### config.mk
export PLATFORM = asap7
export DESIGN_NAME = wb_nfc_host_queue_flat
export DESIGN_NICKNAME = d
export VERILOG_FILES = /design/src/rtl/wb_nfc_host_queue_if.sv /design/src/rtl/wb_nfc_host_queue.sv /design/src/flat_wrapper.sv
export SDC_FILE = /design/constraint.sdc
export NUM_CORES = 1
export LEC_CHECK = 0
export ABC_AREA = 1
export ABC_CLOCK_PERIOD_IN_PS = 505
export BUFFER_PORTS_ARGS = -buffer_cell BUFx2_ASAP7_75t_R
export CAP_MARGIN = 20
export CORE_ASPECT_RATIO = 0.75
export CORE_UTILIZATION = 54
export CORNER = BC
export DETAILED_ROUTE_END_ITERATION = 12
export PLACE_DENSITY_LB_ADDON = 0.1
export SYNTH_ARGS = -nofsm -noshare
export SYNTH_HDL_FRONTEND = slang
export SYNTH_SLANG_ARGS = --single-unit
### constraint.sdc
# times in ps, capacitances in fF
create_clock -name clk_i -period 505 [get_ports clk_i]
set_input_delay 75.75 -clock clk_i [delete_from_list [all_inputs] [get_ports clk_i]]
set_output_delay 75.75 -clock clk_i [all_outputs]
set_load 1 [all_outputs]
### src/rtl/wb_nfc_host_queue_if.sv
// Wishbone slave bus bundle for the NFC host queue.
// Signal names keep the slave-side _i/_o suffixes of the bus.
interface wb_nfc_host_queue_if #(
    parameter int WB_AW = 16,
    parameter int WB_DW = 32
);
    logic             wb_cyc_i;
    logic             wb_stb_i;
    logic             wb_we_i;
    logic [WB_AW-1:0] wb_adr_i;
    logic [WB_DW-1:0] wb_dat_i;
    logic [WB_DW-1:0] wb_dat_o;
    logic             wb_ack_o;
    logic             wb_err_o;

    modport master (
        output wb_cyc_i, wb_stb_i, wb_we_i, wb_adr_i, wb_dat_i,
        input  wb_dat_o, wb_ack_o, wb_err_o
    );

    modport slave (
        input  wb_cyc_i, wb_stb_i, wb_we_i, wb_adr_i, wb_dat_i,
        output wb_dat_o, wb_ack_o, wb_err_o
    );
endinterface

### src/rtl/wb_nfc_host_queue.sv
// Wishbone front-end for the NFC: page buffer window, register bank,
// command queue and launch FSM. Optional IRQ block under NFC_IRQ_EN.
module wb_nfc_host_queue #(
    parameter int WB_AW     = 16,
    parameter int WB_DW     = 32,
    parameter int BUF_AW    = 11,
    parameter int BUF_DW    = 8,
    parameter int ROW_AW    = 17,
    parameter int CMD_W     = 3,
    parameter int CMD_DEPTH = 4
) (
    input  logic              clk_i,
    input  logic              rst_i,
    wb_nfc_host_queue_if.slave wb,
    input  logic [BUF_DW-1:0] bf_dout,
    output logic [BUF_DW-1:0] bf_din,
    output logic [BUF_AW-1:0] bf_ad,
    output logic              bf_we,
    output logic              bf_sel,
    output logic              nfc_strt,
    input  logic              nfc_done,
    output logic [CMD_W-1:0]  nfc_cmd,
    output logic [ROW_AW-1:0] page_address,
    input  logic              perr,
    input  logic              eerr,
    input  logic              rerr
`ifdef NFC_IRQ_EN
    ,
    output logic              irq
`endif
);

    localparam int QA = $clog2(CMD_DEPTH);
    localparam int CW = $clog2(CMD_DEPTH + 1);

    localparam logic [WB_AW-1:0] A_ROW  = WB_AW'(2 ** BUF_AW);
    localparam logic [WB_AW-1:0] A_CMD  = A_ROW + WB_AW'(1);
    localparam logic [WB_AW-1:0] A_STAT = A_ROW + WB_AW'(2);
    localparam logic [WB_AW-1:0] A_ERR  = A_ROW + WB_AW'(3);
    localparam logic [WB_AW-1:0] A_IRQ  = A_ROW + WB_AW'(4);

    typedef enum logic [1:0] {
        IDLE,
        LAUNCH,
        WAIT_DONE
    } state_t;

    state_t state;

    logic              req;
    logic              wr;
    logic              in_win;
    logic              is_row;
    logic              is_cmd;
    logic              is_err;
    logic              is_irq;
    logic              push;
    logic              ovf;
    logic              pop;
    logic              full;
    logic              done_ev;

    logic [ROW_AW-1:0] row_addr;
    logic [CMD_W-1:0]  cmd_mem [CMD_DEPTH];
    logic [ROW_AW-1:0] row_mem [CMD_DEPTH];
    logic [QA-1:0]     wr_ptr;
    logic [QA-1:0]     rd_ptr;
    logic [CW-1:0]     count;
    logic              push_pend;

    logic [2:0]        last_err;
    logic [2:0]        sticky;

    logic              buf_rsp;
    logic [WB_DW-1:0]  rdata_q;
    logic [WB_DW-1:0]  rd_val;
    logic [WB_DW-1:0]  buf_ext;

`ifdef NFC_IRQ_EN
    logic [1:0]        irq_en;
    logic              done_pend;
`endif

    assign req    = wb.wb_cyc_i & wb.wb_stb_i & ~wb.wb_ack_o & ~wb.wb_err_o;
    assign wr     = req & wb.wb_we_i;
    assign in_win = wb.wb_adr_i < A_ROW;
    assign is_row = wb.wb_adr_i == A_ROW;
    assign is_cmd = wb.wb_adr_i == A_CMD;
    assign is_err = wb.wb_adr_i == A_ERR;
    assign is_irq = wb.wb_adr_i == A_IRQ;

    assign full    = count == CW'(CMD_DEPTH);
    assign push    = wr & is_cmd & ~full;
    assign ovf     = wr & is_cmd & full;
    assign pop     = (state == IDLE) && (count != '0);
    assign done_ev = (state == WAIT_DONE) & nfc_done;

    assign bf_sel = req & in_win;
    assign bf_we  = bf_sel & wb.wb_we_i;
    assign bf_ad  = wb.wb_adr_i[BUF_AW-1:0];
    assign bf_din = wb.wb_dat_i[BUF_DW-1:0];

    // Zero-extend buffer read data onto the bus width.
    always_comb begin
        buf_ext = '0;
        buf_ext[BUF_DW-1:0] = bf_dout;
    end

    assign wb.wb_dat_o = buf_rsp ? buf_ext : rdata_q;

    // Register read multiplexer; unmapped addresses read 0.
    always_comb begin
        rd_val = '0;
        if (is_row) begin
            rd_val[ROW_AW-1:0] = row_addr;
        end else if (wb.wb_adr_i == A_STAT) begin
            rd_val[0]      = (state == IDLE) && (count == '0);
            rd_val[1]      = state != IDLE;
            rd_val[2]      = full;
            rd_val[8 +: CW] = count;
        end else if (is_err) begin
            rd_val[2:0] = last_err;
            rd_val[6:4] = sticky;
`ifdef NFC_IRQ_EN
        end else if (is_irq) begin
            rd_val[1:0] = irq_en;
            rd_val[8]   = done_pend;
`endif
        end
    end

    // Single-cycle ack/err response and registered read data.
    always_ff @(posedge clk_i or posedge rst_i) begin
        if (rst_i) begin
            wb.wb_ack_o <= 1'b0;
            wb.wb_err_o <= 1'b0;
            buf_rsp     <= 1'b0;
            rdata_q     <= '0;
        end else begin
            wb.wb_ack_o <= req & ~ovf;
            wb.wb_err_o <= ovf;
            buf_rsp     <= req & in_win & ~wb.wb_we_i;
            rdata_q     <= (req & ~in_win & ~wb.wb_we_i) ? rd_val : '0;
        end
    end

    // Staging page address register.
    always_ff @(posedge clk_i or posedge rst_i) begin
        if (rst_i) begin
            row_addr <= '0;
        end else if (wr & is_row) begin
            row_addr <= wb.wb_dat_i[ROW_AW-1:0];
        end
    end

    // Command queue: entry written on the request, made visible one cycle
    // later so the launch lines up with the response cycle.
    always_ff @(posedge clk_i or posedge rst_i) begin
        if (rst_i) begin
            for (int i = 0; i < CMD_DEPTH; i++) begin
                cmd_mem[i] <= '0;
                row_mem[i] <= '0;
            end
            wr_ptr    <= '0;
            rd_ptr    <= '0;
            count     <= '0;
            push_pend <= 1'b0;
        end else begin
            push_pend <= push;
            if (push) begin
                cmd_mem[wr_ptr] <= wb.wb_dat_i[CMD_W-1:0];
                row_mem[wr_ptr] <= row_addr;
            end
            if (push_pend) begin
                wr_ptr <= wr_ptr + QA'(1);
            end
            if (pop) begin
                rd_ptr <= rd_ptr + QA'(1);
            end
            if (push_pend && !pop) begin
                count <= count + CW'(1);
            end else if (!push_pend && pop) begin
                count <= count - CW'(1);
            end
        end
    end

    // Launch FSM: pop one command, strobe the NFC, wait for completion.
    always_ff @(posedge clk_i or posedge rst_i) begin
        if (rst_i) begin
            state        <= IDLE;
            nfc_strt     <= 1'b0;
            nfc_cmd      <= '1;
            page_address <= '0;
        end else begin
            unique case (state)
                IDLE: begin
                    nfc_strt <= 1'b0;
                    if (pop) begin
                        nfc_cmd      <= cmd_mem[rd_ptr];
                        page_address <= row_mem[rd_ptr];
                        nfc_strt     <= 1'b1;
                        state        <= LAUNCH;
                    end
                end
                LAUNCH: begin
                    nfc_strt <= 1'b0;
                    state    <= WAIT_DONE;
                end
                WAIT_DONE: begin
                    nfc_strt <= 1'b0;
                    if (nfc_done) begin
                        state <= IDLE;
                    end
                end
                default: begin
                    nfc_strt <= 1'b0;
                    state    <= IDLE;
                end
            endcase
        end
    end

    // Error status: last completion plus sticky OR; a new error beats a clear.
    always_ff @(posedge clk_i or posedge rst_i) begin
        if (rst_i) begin
            last_err <= '0;
            sticky   <= '0;
        end else begin
            if (done_ev) begin
                last_err <= {perr, eerr, rerr};
            end
            sticky <= (sticky & ~((wr & is_err) ? wb.wb_dat_i[6:4] : 3'b000))
                    | (done_ev ? {perr, eerr, rerr} : 3'b000);
        end
    end

`ifdef NFC_IRQ_EN
    // Interrupt enables, done-pending flag and registered irq line.
    always_ff @(posedge clk_i or posedge rst_i) begin
        if (rst_i) begin
            irq_en    <= '0;
            done_pend <= 1'b0;
            irq       <= 1'b0;
        end else begin
            if (wr & is_irq) begin
                irq_en <= wb.wb_dat_i[1:0];
            end
            done_pend <= done_ev
                       | (done_pend & ~(wr & is_irq & wb.wb_dat_i[8]));
            irq <= (done_pend & irq_en[0]) | ((|sticky) & irq_en[1]);
        end
    end
`endif

    logic unused_ok;
    assign unused_ok = ^{wb.wb_dat_i, is_irq};

endmodule

### src/flat_wrapper.sv
// flat-port wrapper written by rule: the top's interface ports become plain ports
module wb_nfc_host_queue_flat 
#(
    parameter int WB_AW     = 16,
    parameter int WB_DW     = 32,
    parameter int BUF_AW    = 11,
    parameter int BUF_DW    = 8,
    parameter int ROW_AW    = 17,
    parameter int CMD_W     = 3,
    parameter int CMD_DEPTH = 4
)
  (clk_i, rst_i, bf_dout, bf_din, bf_ad, bf_we, bf_sel, nfc_strt, nfc_done, nfc_cmd, page_address, perr, eerr, rerr, wb_wb_cyc_i, wb_wb_stb_i, wb_wb_we_i, wb_wb_adr_i, wb_wb_dat_i, wb_wb_dat_o, wb_wb_ack_o, wb_wb_err_o);
  wb_nfc_host_queue_if #(.WB_AW(WB_AW), .WB_DW(WB_DW)) wb_i ();
  input  logic clk_i;
  input  logic rst_i;
  input  logic [BUF_DW-1:0] bf_dout;
  output logic [BUF_DW-1:0] bf_din;
  output logic [BUF_AW-1:0] bf_ad;
  output logic bf_we;
  output logic bf_sel;
  output logic nfc_strt;
  input  logic nfc_done;
  output logic [CMD_W-1:0] nfc_cmd;
  output logic [ROW_AW-1:0] page_address;
  input  logic perr;
  input  logic eerr;
  input  logic rerr;
  input wire logic [$bits(wb_i.wb_cyc_i)-1:0] wb_wb_cyc_i;
  input wire logic [$bits(wb_i.wb_stb_i)-1:0] wb_wb_stb_i;
  input wire logic [$bits(wb_i.wb_we_i)-1:0] wb_wb_we_i;
  input wire logic [$bits(wb_i.wb_adr_i)-1:0] wb_wb_adr_i;
  input wire logic [$bits(wb_i.wb_dat_i)-1:0] wb_wb_dat_i;
  output wire logic [$bits(wb_i.wb_dat_o)-1:0] wb_wb_dat_o;
  output wire logic [$bits(wb_i.wb_ack_o)-1:0] wb_wb_ack_o;
  output wire logic [$bits(wb_i.wb_err_o)-1:0] wb_wb_err_o;
  assign wb_i.wb_cyc_i = wb_wb_cyc_i;
  assign wb_i.wb_stb_i = wb_wb_stb_i;
  assign wb_i.wb_we_i = wb_wb_we_i;
  assign wb_i.wb_adr_i = wb_wb_adr_i;
  assign wb_i.wb_dat_i = wb_wb_dat_i;
  assign wb_wb_dat_o = wb_i.wb_dat_o;
  assign wb_wb_ack_o = wb_i.wb_ack_o;
  assign wb_wb_err_o = wb_i.wb_err_o;
  wb_nfc_host_queue #(.WB_AW(WB_AW), .WB_DW(WB_DW), .BUF_AW(BUF_AW), .BUF_DW(BUF_DW), .ROW_AW(ROW_AW), .CMD_W(CMD_W), .CMD_DEPTH(CMD_DEPTH)) u_core (.clk_i(clk_i), .rst_i(rst_i), .wb(wb_i), .bf_dout(bf_dout), .bf_din(bf_din), .bf_ad(bf_ad), .bf_we(bf_we), .bf_sel(bf_sel), .nfc_strt(nfc_strt), .nfc_done(nfc_done), .nfc_cmd(nfc_cmd), .page_address(page_address), .perr(perr), .eerr(eerr), .rerr(rerr));
endmodule
After elaboration in Yosys (flattened, before gate mapping)
Index checks and enable logic that the tools add are counted.
{"block": "totals", "ff_bits": 169, "latchBits": 0, "mem_bits_rw": 0, "romBits": 0, "input_bits": 65, "out_inout_bits": 76, "mem_count": 0}
{"block": "op_classes", "n_addsub": 4, "multipliers": 0, "div": 0, "n_lt_le_gt_ge": 4, "eq_ne": 9, "shift": 0, "muxes": 34, "n_bitwise": 27, "n_reduce_logical": 14}
{"cell": "$bwmux 68", "count": 1}
{"cell": "$mux 17", "count": 4}
{"cell": "$eq 16x12->1 const B", "count": 4}
{"cell": "$mux 3", "count": 15}
{"cell": "$bmux 17 s2", "count": 1}
{"cell": "$demux 17 s2", "count": 1}
{"cell": "$mux 32", "count": 1}
{"cell": "$and 1x1->1", "count": 16}
{"cell": "$lt 16x12->1 const B", "count": 1}
{"cell": "$bwmux 12", "count": 1}
{"cell": "$bmux 3 s2", "count": 1}
{"cell": "$demux 3 s2", "count": 1}
{"cell": "$ge 3x3->1 const B", "count": 2}
{"cell": "$mux 6", "count": 1}
{"cell": "$not 1->1", "count": 6}
{"cell": "$not 2->3", "count": 2}
{"cell": "$pmux 2 s3", "count": 1}
{"cell": "$logic_and 1x1->1", "count": 5}
{"cell": "$add 2x1->2 const B", "count": 2}
{"cell": "$mux 1", "count": 4}
{"cell": "$mux 2", "count": 2}
{"cell": "$reduce_and 2->1", "count": 2}
{"cell": "$reduce_bool 2->1", "count": 2}
{"cell": "$add 3x1->3 const B", "count": 1}
{"cell": "other kinds (14)", "count": 15}

Longest topological paths before layout
Gate-level depths: netlist of run 1.
{"block": "depth", "depth_word": 9, "mapped_depth": 9, "depth_no_buf": 8}

Worst setup path before layout of run 1
No wires, ideal clock.
{"block": "synth_path", "path_kind": "input-to-reg", "startpoint": "in wb_wb_cyc_i", "endpoint": "reg u_core.row_mem[11] (netlist bit)", "setup_ps": 15.0, "arrival_ps": 218.3, "setup_slack_ps": 271.7, "stages": 8, "cell_sequence": "NAND2x1 -> NOR2x2 -> NAND2x2 -> NOR2x2 -> NAND3x2 -> BUFx12f -> NOR3x1 -> NOR2x2"}
{"block": "synth_between", "elab_chain_len": 6}
{"item": "from (decl)", "line": "flat_wrapper.sv:28", "rtl": "input wire logic [$bits(wb_i.wb_cyc_i)-1:0] wb_wb_cyc_i;"}
{"item": "$and 1x1->1 (3 in a row)", "line": "wb_nfc_host_queue.sv:84", "rtl": "assign req = wb.wb_cyc_i & wb.wb_stb_i & ~wb.wb_ack_o & ~wb.wb_err_o;"}
{"item": "$and 1x1->1", "line": "wb_nfc_host_queue.sv:85", "rtl": "assign wr = req & wb.wb_we_i;"}
{"item": "$and 1x1->1 (2 in a row)", "line": "wb_nfc_host_queue.sv:93", "rtl": "assign push = wr & is_cmd & ~full;"}
{"item": "to (signal, indexed assignment)", "line": "wb_nfc_host_queue.sv:172", "rtl": "row_mem[wr_ptr] <= row_addr;"}
{"item": "to (decl)", "line": "wb_nfc_host_queue.sv:65", "rtl": "logic [ROW_AW-1:0] row_mem [CMD_DEPTH];"}
Every way passes these cells.
A chain may end at the register's enable or synchronous reset.

Worst setup path after layout of run 1
{"block": "layout_path", "startpoint": "reg u_core.buf_rsp", "endpoint": "out wb_wb_dat_o[7]"}
{"block": "layout_between", "elab_chain_len": 1}
{"item": "from (decl)", "line": "wb_nfc_host_queue.sv:74", "rtl": "logic buf_rsp;"}
{"item": "from (signal assigned)", "line": "wb_nfc_host_queue.sv:142", "rtl": "buf_rsp <= req & in_win & ~wb.wb_we_i;"}
{"item": "$mux 32", "line": "wb_nfc_host_queue.sv:109", "rtl": "assign wb.wb_dat_o = buf_rsp ? buf_ext : rdata_q;"}
{"item": "to (decl)", "line": "flat_wrapper.sv:33", "rtl": "output wire logic [$bits(wb_i.wb_dat_o)-1:0] wb_wb_dat_o;"}
Every way passes these cells.

==> results of run 1 <==
[cell usage in the layout, fill, tap and decap left out, types with 3 or more instances in the layout]
cell | synthesis | final
OA21x2 | 36 | 36
XOR2x2 | 6 | 6
NOR2x1 | 99 | 99
OAI21x1 | 27 | 27
INVx3 | 0 | 5
OR2x2 | 3 | 3
AO221x1 | 16 | 16
BUFx2 | 67 | 110
NAND2x1 | 34 | 34
AND3x1 | 16 | 16
INVx1 | 140 | 139
BUFx3 | 2 | 11
INVx5 | 0 | 4
DFFASRHQNx1 | 154 | 154
AOI21x1 | 85 | 85
INVx4 | 0 | 4
NOR3x1 | 82 | 82
BUFx12 | 0 | 3
AND4x1 | 3 | 3
TIELOx1 | 1 | 15
NOR2x2 | 76 | 76
NAND2x2 | 3 | 3
INVx2 | 3 | 3
BUFx6f | 8 | 3
AND2x2 | 6 | 6
BUFx10 | 0 | 17
TIEHIx1 | 1 | 154
AO21x1 | 47 | 47
[power by group through the flow]
stage | registers (mW) | logic [mW] | clock network, mW
2_1_floorplan | 0.351 | 0.270 | 0
3_3_place_gp | 0.362 | 0.294 | 0
3_5_place_dp | 0.362 | 0.304 | 0
4_1_cts | 0.355 | 0.305 | 0.442
5_1_grt | 0.356 | 0.318 | 0.456
6_report | 0.355 | 0.303 | 0.439
[stage by stage]
stage / hold slack [ps] / setup WS [ps] / power, mW / util / cells
floorplan: 36.65 / 27.09 / 0.6206 / - / 1103
global placement: 37.83 / 196.6 / 0.6562 / 0.5847 / 1236
detailed placement: 38.27 / 196.1 / 0.6663 / 0.5855 / 1237
CTS: 23.57 / 189.5 / 1.101 / 0.6057 / 1269
global route: 20.49 / 179.6 / 1.131 / 0.6057 / 1269
finish: 23.43 / 192.6 / 1.097 / 0.6057 / 1269
[sequential cells by signal, summed over array words and instances, names as in the netlist, 2 cells and up]
register,flops
u_core.row_mem,68
u_core.page_address,17
u_core.rdata_q,17
u_core.row_addr,17
u_core.cmd_mem,12
u_core.count,3
u_core.last_err,3
u_core.nfc_cmd,3
u_core.sticky,3
u_core.rd_ptr,2
u_core.state,2
u_core.wr_ptr,2
[area by class of cell]
class / count / area share
multi-input cells: 544 / 0.4152
flip-flops and latches: 154 / 0.3801
repair buffers: 125 / 0.06266
tie cells: 169 / 0.04813
inverters: 143 / 0.04120
clock buffers: 20 / 0.02649
well taps: 102 / 0.01937
clock inverters: 12 / 0.006836
[per-layer routing]
metal,up-vias,wire length [µm],global-route usage
M6,0,0,0
M7,-,0,0
M3,506,1244,0.1987
M1,3199,-,-
M2,4830,1029,0.2510
M5,0,65,0.02448
M4,82,289,0.03352
[worst min path at each step]
stage | slack, ps | from | end | cells after the start
floorplan | 37 | u_core.last_err[2] | u_core.last_err[2] | 1
global placement | 38 | u_core.last_err[2] | u_core.last_err[2] | 1
detailed placement | 38 | u_core.last_err[2] | u_core.last_err[2] | 1
CTS | 24 | wb_wb_dat_i[16] | u_core.row_addr[16] | 3
global route | 20 | wb_wb_dat_i[13] | u_core.row_addr[13] | 3
finish | 23 | wb_wb_dat_i[15] | u_core.row_addr[15] | 3
[critical path: stages, from the launching register on]
cell,delay [ps]
DFFASRHQNx1,39
INVx1,76
NOR2x1,20
AO21x1,19
BUFx2,15
[cells by family (layout without fill, tap and decap cells)]
family,Yosys count,count (layout),share of synthesized area
AOI/OAI and AO/OA,212,212,0.1684
xor gates and xnor gates,7,7,0.008116
other,2,169,0.0006324
and+or+nand+nor,325,325,0.2844
DFF,154,154,0.4221
buffers and inverters,236,300,0.1164
==> metrics.txt, run 1 <==
Worst Reg-to-Reg Cells 9; Die Wd a little over 20 µm; Hold Vio Cnt, Final 0; Reg clk slew, reported paths around 16 ps; top post-synthesis cells by count 154 x DFFASRHQNx1, 140 x INVx1, 99 x NOR2x1, 85 x AOI21x1, 82 x NOR3x1; Switching Share 0.3763; worst hold path type primary input to flop; Fmax achieved roughly 3.2 GHz; clk buf depth 2; DRT iter0 DRCs a little under 200; leakage a little over 70 nW; Worst-Margin Slew about 220 ps; hold-fix buffers at CTS 0; number of I/O port buffers 110; syn avg cell area between 0.1 and 0.15 µm²; Slew Limit Fails 0; reg2reg setup slack between 200 and 250 ps; sequential share of power 0.323; total clock sinks 154; post-layout min period ~310 ps; multi-input logic area between 60 and 70 µm²; largest area contributor in the netlist DFFASRHQNx1; post-place instance area between 100 and 150 µm²; Synth cell types 31; setup tns final 0 ps; crit path max fanout 25; Num CTS Buffers 17; drt drc 0; Die Area around 320 µm²; cell internal pwr 0.6839 mW; vias in the first global route 7969; DRT antenna net count 0; wire per inst about 2.1 µm; Initial Utilization 0.5455; Clock Latency Late Sink about 64 ps; Via Count ~8600; clock share of power 0.400; Final Wtd Congestion around 0.55; asr flop ratio synth 1.000; Resize count post-CTS 0; Worst Setup Start Kind flop; required time worst endpoint roughly 430 ps; H-tree levels 4; Cells after Synth between 900 and 1000; Yosys top cell area share 0.4221; Critical Path Start u_core.buf_rsp; Worst slew margin 0.3013; Root Driver BUFx4; Seq cells post-synth 154; # diodes 0; Finished Cell Area 153.6 µm²; Final Skew around 5.3 ps; Seq/Total Area, Yosys 0.4221; pwr dens slightly above 7000 nW/µm²; share of layout cells above drive strength 1 0.2519; count leader, synth DFFASRHQNx1; Comb pwr share 0.276; drt via density just under 7; flip-flop and latch area ~58 µm²; CTS tree done; drt pass-1 iters 3; crit share post-route 0.6187; RR Startpoint u_core.wb.wb_ack_o; Ys Warns 1; worst vdd ir between 2000 and 3000 µV; # fillers 1433; synthesized cell area about 140 µm²; IO Count around 140; area of the core approximately 250 µm²; setup violators final 0; status complete, no violations; GRT Overall Usage 0.1031; Post-Route WL 2.629 mm; Switching Power roughly 0.41 mW; RSZ-0062 raised after global routing false; WS Path Type flop to primary output; crit path DAT around 240 ps; Layout area overhead 11.03%; Setup Buffers After CTS 0; die height 15.86 µm; most used flip-flop cell after synthesis DFFASRHQNx1; wire length of the first global-routing pass just over 4 mm; row cnt just over 50; top area cells in the synthesized netlist DFFASRHQNx1 42%, NOR3x1 9.5%, NOR2x2 8.0%, AOI21x1 7.2%, NOR2x1 6.3%; r2r endpoint u_core.row_mem[64]; Max Cap Viol 0; Critical path destination wb_wb_dat_o[7]; dpl hpwl between 1.5 and 2 mm; fin nets ~1200; CP endpoint kind primary output; largest net degree at the start of global routing a little under 80; total congestion overflow 0
No activity file was read; power rests on OpenSTA's default activity.
==> run 2, diff against run 1 <==
--- a/config.mk
+++ b/config.mk
@@ -5,8 +5,8 @@
 export SDC_FILE = /design/constraint.sdc
 export NUM_CORES = 1
 export LEC_CHECK = 0
-export ABC_AREA = 1
-export ABC_CLOCK_PERIOD_IN_PS = 505
+export ABC_AREA = 0
+export ABC_CLOCK_PERIOD_IN_PS = 300
 export BUFFER_PORTS_ARGS = -buffer_cell BUFx2_ASAP7_75t_R
 export CAP_MARGIN = 20
 export CORE_ASPECT_RATIO = 0.75
==> constraint.sdc (replaced) <==
# times in ps, capacitances in fF
create_clock -name clk_i -period 300 [get_ports clk_i]
set_input_delay 45 -clock clk_i [delete_from_list [all_inputs] [get_ports clk_i]]
set_output_delay 45 -clock clk_i [all_outputs]
set_load 1 [all_outputs]
==> run 2 against run 1 <==
  * First-iteration DRC count grew 23%
  * Flip-flop and latch count is the same
  * Wire length shrank 17%
  * Largest power group is now sequential cells
  * Worst setup slack lost 140 ps
  * Largest cell class is now flip-flops and latches
  * Register-to-register slack lost 140 ps
  * Sequential power grew 140%
  * Highest routed layer unchanged
  * Synthesized area shrank 19%
==> metrics.txt, run 2 <==
post-layout min period roughly 250 ps; CTS tree done; WS Path Type flop to primary output; # diodes 0 (unchanged); worst setup margin 48.55 ps (-144.0 ps); share of layout cells above drive strength 1 0.3330 (+0.08108); Worst-Margin Slew 130.1 ps (-93.49 ps); crit path DAT 206 ps (-30 ps); synthesized-area fraction occupied by adder cells 0 (unchanged); Seq/Total Area, Yosys 0.5212 (+0.09917); pre-CTS setup slack 42.83 ps (-153.3 ps); RSZ-0062 raised after global routing false; total clock sinks 154 (unchanged); Worst Setup Start Kind flop; Reg clk slew, reported paths 13 ps (-3 ps); Post-Route WL 2.186 mm (-17%); H-tree levels 4 (unchanged); Via Count 7628 (-11%); Layout Utilization 0.6573 (+0.05167); count leader, synth DFFASRHQNx1; Root Driver BUFx4; post-place instance area 126.0 µm² (-15%); Largest Register u_core.row_mem; XOR/XNOR share of the synthesized area 0.01146 (+0.003339); Ys Warns 1 (unchanged); setup tns final 0 ps (unchanged); Seq cells post-synth 154 (unchanged); IO Count 141 (unchanged); dpl hpwl 1.503 mm (-16%); fin nets 1076 (-12%); Max Cap Viol 0 (unchanged); # fillers 1081 (-25%); routed wl M3 1.035 mm (-17%); DRT iter0 DRCs 242 (+23%); Resize count post-CTS 0 (unchanged); vias in the first global route 6925 (-13%); Cells after Synth 751 (-20%); most used flip-flop cell after synthesis DFFASRHQNx1; GRT Overall Usage 0.1014 (-0.001741); synthesized cell area 112.0 µm² (-19%); M4 WL 247 µm (-15%); drt via density 6.847 (+0.84%); Num CTS Buffers 17 (unchanged); post-synthesis compound-gate area fraction 0.1772 (+0.008726); crit share post-route 0.8382; drt pass-1 iters 6 (+3); total congestion overflow 0 (unchanged); Final Skew 4.876 ps (-0.3760 ps); worst hold path type primary input to async pin; setup violators final 0 (unchanged); Initial Utilization 0.5561 (+0.01055); fraction of the mapped netlist area in simple logic gates 0.2053 (-0.07910); Final Wtd Congestion 0.5674 (+2.5%); syn avg cell area 0.1491 µm² (+0.92%); reg2reg setup slack 62 ps (-144 ps); Yosys top cell area share 0.5212 (+0.09917); Clock Latency Late Sink 63 ps (-2 ps); area of the core 201.4 µm² (-21%); most frequent cells in the layout 154 x DFFASRHQNx1, 154 x TIEHIx1, 144 x NAND2x1, 132 x BUFx2, 106 x OA21x2; status complete, no violations; top area cells in the synthesized netlist DFFASRHQNx1 52%, NAND2x1 11%, OA21x2 9.7%, BUFx2 4.1%, INVx1 2.9%; clk buf depth 2 (unchanged); required time worst endpoint 255 ps (-174 ps); Finished Cell Area 132.4 µm² (-14%); Slew Limit Fails 0 (unchanged); wire per inst 1.962 µm (-5.3%); row cnt 45 (-12%); DRT antenna net count 0 (unchanged); pwr dens 17270 nW/µm² (+140%); largest area contributor in the netlist DFFASRHQNx1; drt drc 0 (unchanged); Synth cell types 31 (unchanged); crit path max fanout 25 (unchanged); top post-synthesis cells by count 154 x DFFASRHQNx1, 144 x NAND2x1, 106 x OA21x2, 75 x INVx1, 63 x BUFx2; wire length of the first global-routing pass 3.461 mm (-17%); asr flop ratio synth 1.000 (unchanged); die height 14.47 µm (-8.8%); leakage 73.48 nW (+1.5%); Die Area 269.6 µm² (-17%); CP endpoint kind primary output; largest family of logic cells by synthesized area simple AND/OR/NAND/NOR gates; Die Wd 18.63 µm (-9.0%); max reg flops 68 (unchanged); worst vdd ir 8977 µV (+210%); M2 Routed Length 807 µm (-22%); Fmax achieved between 3 and 4 GHz; largest net degree at the start of global routing 51 (-35%); Layout area overhead 18.21%; Hold Vio Cnt, Final 0 (unchanged); number of I/O port buffers 110 (unchanged); Worst slew margin 0.5934 (+0.2921)
==> run 2: changes by cell type in the layout (fill, tap and decap cells not counted), sizes merged, moves of 8 or more <==
cell and change:
AND2 +19, AND3 -11, AND4 +11, AO21 -34, AOI21 -68, BUF +28
INV -71, NAND2 +107, NOR2 -145, NOR3 -81, OA21 +70, OA211 +8
OAI21 -15, OR3 +16
==> run 2: worst max-delay path, cell delays in order, from the launching register on <==
cell	delay, ps
DFFASRHQNx1	39
INVx1	7
BUFx3	29
NAND2x1	26
OAI21x1	10
BUFx2	16
==> run 2: cell type report <==
cell class	instances	area [µm²]	area share
flip-flops and latches	154	58.38	0.4409
multi-input cells	444	44.12	0.3332
repair buffers	150	11.59	0.08755
tie cells	169	7.392	0.05583
clock buffers	23	4.228	0.03193
inverters	75	3.310	0.02500
well taps	90	2.624	0.01982
clock inverters	9	0.7582	0.005726
==> run 2: final timing paths <==
path,to,depth (start not counted),start
setup / recovery,wb_wb_dat_o[7],5,u_core.buf_rsp
hold / removal,u_core.wb.wb_err_o,2,rst_i
setup reg to reg,u_core.row_mem[28],6,u_core.count[0]
hold reg to reg,u_core.rdata_q[12],1,u_core.row_addr[12]
max in group asynchronous,u_core.row_mem[11],3,rst_i
min in group clk_i,u_core.cmd_mem[7],2,wb_wb_dat_i[1]
==> run 2: kinds of logic (layout without fill, tap and decap cells) <==
kind of cell	after synthesis	count (layout)
AOI/OAI and AO/OA	181	181
xor gates and xnor gates	8	8
buffers and inverters	151	257
DFF	154	154
other	2	169
and+or+nand+nor	255	255
==> run 2: layer usage <==
metal	share of wire	global-route usage	up-vias
M7	0	0	-
M6	0	0	0
M5	0.043	0.03205	0
M4	0.11	0.02728	102
M3	0.47	0.1951	525
M2	0.37	0.2465	4222
M1	-	-	2779
==> run 2: power by group <==
| group | total [mW] | leakage (nW) | internal [mW] | switching, mW |
|---|---|---|---|---|
| registers | 0.861 | 19.1 | 0.795 | 0.0664 |
| clock network | 0.712 | 4.50 | 0.403 | 0.309 |
| logic | 0.713 | 49.9 | 0.324 | 0.389 |
| total | 2.29 | 73.5 | 1.52 | 0.764 |
==> run 2: timing repair <==
action	in CTS	in global routing
setup buffers	0	0
hold buffers	18	1
endpoints found under the hold margin	21	5
==> run 2: stage by stage <==
step / total power, mW / hold slack (ps) / cells
finish: 2.286 / 0.3532 / 1114
global route: 2.362 / 1.129 / 1114
global placement: 1.580 / 44.26 / 1063
CTS: 2.295 / 1.195 / 1113
detailed placement: 1.588 / 44.63 / 1063
floorplan: 1.437 / 43.14 / 918
==> run 3, diff against run 2 <==
--- a/config.mk
+++ b/config.mk
@@ -6,7 +6,7 @@
 export NUM_CORES = 1
 export LEC_CHECK = 0
 export ABC_AREA = 0
-export ABC_CLOCK_PERIOD_IN_PS = 300
+export ABC_CLOCK_PERIOD_IN_PS = 235
 export BUFFER_PORTS_ARGS = -buffer_cell BUFx2_ASAP7_75t_R
 export CAP_MARGIN = 20
 export CORE_ASPECT_RATIO = 0.75
==> constraint.sdc (replaced) <==
# times in ps, capacitances in fF
create_clock -name clk_i -period 235 [get_ports clk_i]
set_input_delay 35.25 -clock clk_i [delete_from_list [all_inputs] [get_ports clk_i]]
set_output_delay 35.25 -clock clk_i [all_outputs]
set_load 1 [all_outputs]
==> run 3 against run 2 <==
  * Combinational power is 36% higher
  * Largest power group unchanged
  * Sequential power rose by 27%
  * Total power up 34%
  * First-iteration DRC count fell by 33%
  * Critical path type unchanged
  * Largest cell class unchanged
  * Wire length up 2.4%
  * Clock skew down 0.80 ps
  * Worst setup slack worse by 37 ps
  * Critical endpoint unchanged
  * Non-clock buffer count up 41
==> metrics.txt, run 3 (synthesis results as in run 2) <==
status complete, no violations; multi-input logic area 44.29 µm² (+0.40%); post-layout min period about 220 ps; Die Wd 18.63 µm (unchanged); Root Driver BUFx4; RR Startpoint u_core.wb.wb_ack_o; Max Cap Viol 0 (unchanged); Crit-path slowest cell DFFASRHQNx1; dpl hpwl 1.576 mm (+4.8%); required time worst endpoint 200 ps (-55 ps); H-tree levels 4 (unchanged); cells along the critical path INVx1, BUFx6f, NAND2x2, OAI21x1, BUFx2; setup tns final 0 ps (unchanged); wire per inst 1.938 µm (-1.3%); row cnt 45 (unchanged); worst vdd ir 12740 µV (+42%); Initial Utilization 0.5561 (unchanged); flip-flop and latch area 58.38 µm² (unchanged); Fmax achieved roughly 4.5 GHz; drt pass-1 iters 5 (-1); crit share post-route 0.9506; area of the core 201.4 µm² (unchanged); pre-CTS setup slack 0.7284 ps (-42.10 ps); RSZ-0062 raised after global routing false; crit path max fanout 25 (unchanged); Via Count 7787 (+2.1%); worst hold path type primary input to flop; Reg clk slew, reported paths 12 ps (about the same); share of layout cells above drive strength 1 0.3615 (+0.02849); wire length of the first global-routing pass 3.507 mm (+1.3%); vias in the first global route 7059 (+1.9%); most frequent cells in the layout 154 x DFFASRHQNx1, 154 x TIEHIx1, 152 x BUFx2, 141 x NAND2x1, 106 x OA21x2; Clock Latency Late Sink 62 ps (about the same); hold slack final 1.984 ps (+1.631 ps); Num CTS Buffers 17 (unchanged); Finished Cell Area 137.2 µm² (+3.6%); Worst slew margin 0.7418 (+0.1483); clk buf depth 2 (unchanged); Final Skew 4.078 ps (-0.7979 ps); M2 Routed Length 851 µm (+5.5%); crit path DAT 188 ps (-18 ps); total clock sinks 154 (unchanged); Worst Reg-to-Reg Cells 6 (unchanged); Hold Vio Cnt, Final 0 (unchanged); Post-Route WL 2.238 mm (+2.4%); die height 14.47 µm (unchanged); reg2reg setup slack 19 ps (-43 ps); Worst-Margin Slew 82.64 ps (-47.47 ps); Worst Setup Start Kind flop; WS Path Type flop to primary output; hold path depth 4; fin nets 1117 (+3.8%); Largest Register u_core.row_mem; setup violators final 0 (unchanged); total congestion overflow 0 (unchanged); M4 WL 220 µm (-11%); Final Wtd Congestion 0.5673 (about the same); worst setup margin 11.62 ps (-36.93 ps); max reg flops 68 (unchanged); Layout area overhead 22.48%; GRT Overall Usage 0.1020 (+0.0006221); pwr dens 22360 nW/µm² (+29%); leakage 79.52 nW (+8.2%); # fillers 1093 (+1.1%); routed wl M3 1.079 mm (+4.3%); CP endpoint kind primary output; Slew Limit Fails 0 (unchanged); # diodes 0 (unchanged); largest net degree at the start of global routing 48 (-5.9%); hold path start wb_wb_adr_i[2]; CTS tree done; post-place instance area 128.2 µm² (+1.8%); DRT iter0 DRCs 162 (-33%); drt via density 6.742 (-1.5%); DRT antenna net count 0 (unchanged); drt drc 0 (unchanged); largest stage delay on the critical path 39 ps (about the same); number of I/O port buffers 110 (unchanged); Hold Path Sink u_core.push_pend; IO Count 141 (unchanged); r2r endpoint u_core.row_mem[16]; Die Area 269.6 µm² (unchanged)
## run 3: changes by cell type in the layout (fill, tap and decap cells not counted), sizes merged
cell / change
INV: -2
BUF: +43
## run 3: final cells by class
| class | count | share of cell area |
|---|---|---|
| sequential | 154 | 0.4256 |
| multi-input combinational | 444 | 0.3229 |
| timing repair buffer | 191 | 0.1133 |
| tie | 169 | 0.05388 |
| clock buffer | 25 | 0.03688 |
| inverter | 75 | 0.02413 |
| tap | 90 | 0.01913 |
| clock inverter | 7 | 0.004251 |
## run 3: report_power, final
| group | internal, mW | leakage (nW) | switching (mW) |
|---|---|---|---|
| logic | 0.449 | 55.2 | 0.524 |
| registers | 1.01 | 19.1 | 0.0732 |
| clock network | 0.616 | 5.23 | 0.390 |
## run 3: worst max path at each step
stage | slack (ps) | startpoint | endpoint | cells past startpoint
finish | 12 | u_core.buf_rsp | wb_wb_dat_o[7] | 5
global route | 6 | u_core.buf_rsp | wb_wb_dat_o[7] | 5
CTS | 1 | u_core.buf_rsp | wb_wb_dat_o[7] | 5
detailed placement | 0.7 | wb_wb_adr_i[12] | u_core.row_mem[51] | 8
global placement | 2 | wb_wb_adr_i[12] | u_core.row_mem[52] | 8
floorplan | 7 | wb_wb_adr_i[12] | u_core.row_mem[20] | 7
## run 3: worst max-delay path: cells and delay by family (launching register included)
kind | cells | cell delay, ps
buffers and inverters | 3 | 46
DFF | 1 | 39
and+or+nand+nor | 1 | 19
AOI/OAI and AO/OA | 1 | 9
## run 3: what timing repair did
action,in CTS,in global routing
gates resized for setup,1,6
setup buffers,0,0
setup endpoints to repair,1,7
hold buffers,36,6
pin swaps,0,0
hold endpoints to repair,59,9
## run 3: metal layers
| layer | vias to the layer above | GRT usage | share of wire |
|---|---|---|---|
| M1 | 2861 | - | - |
| M2 | 4340 | 0.2461 | 0.38 |
| M5 | 0 | 0.02597 | 0.038 |
| M4 | 103 | 0.03239 | 0.098 |
| M3 | 483 | 0.1987 | 0.48 |
| M7 | - | 0 | 0 |
| M6 | 0 | 0 | 0 |
## run 3: metrics by stage
step           utilization  total power, mW  instances
4_1_cts             0.6778            3.070       1149
6_report            0.6811            3.067       1155
3_3_place_gp        0.6367            2.056       1081
5_1_grt             0.6811            3.156       1155
2_1_floorplan            -            1.831        918
3_5_place_dp        0.6367            2.063       1081
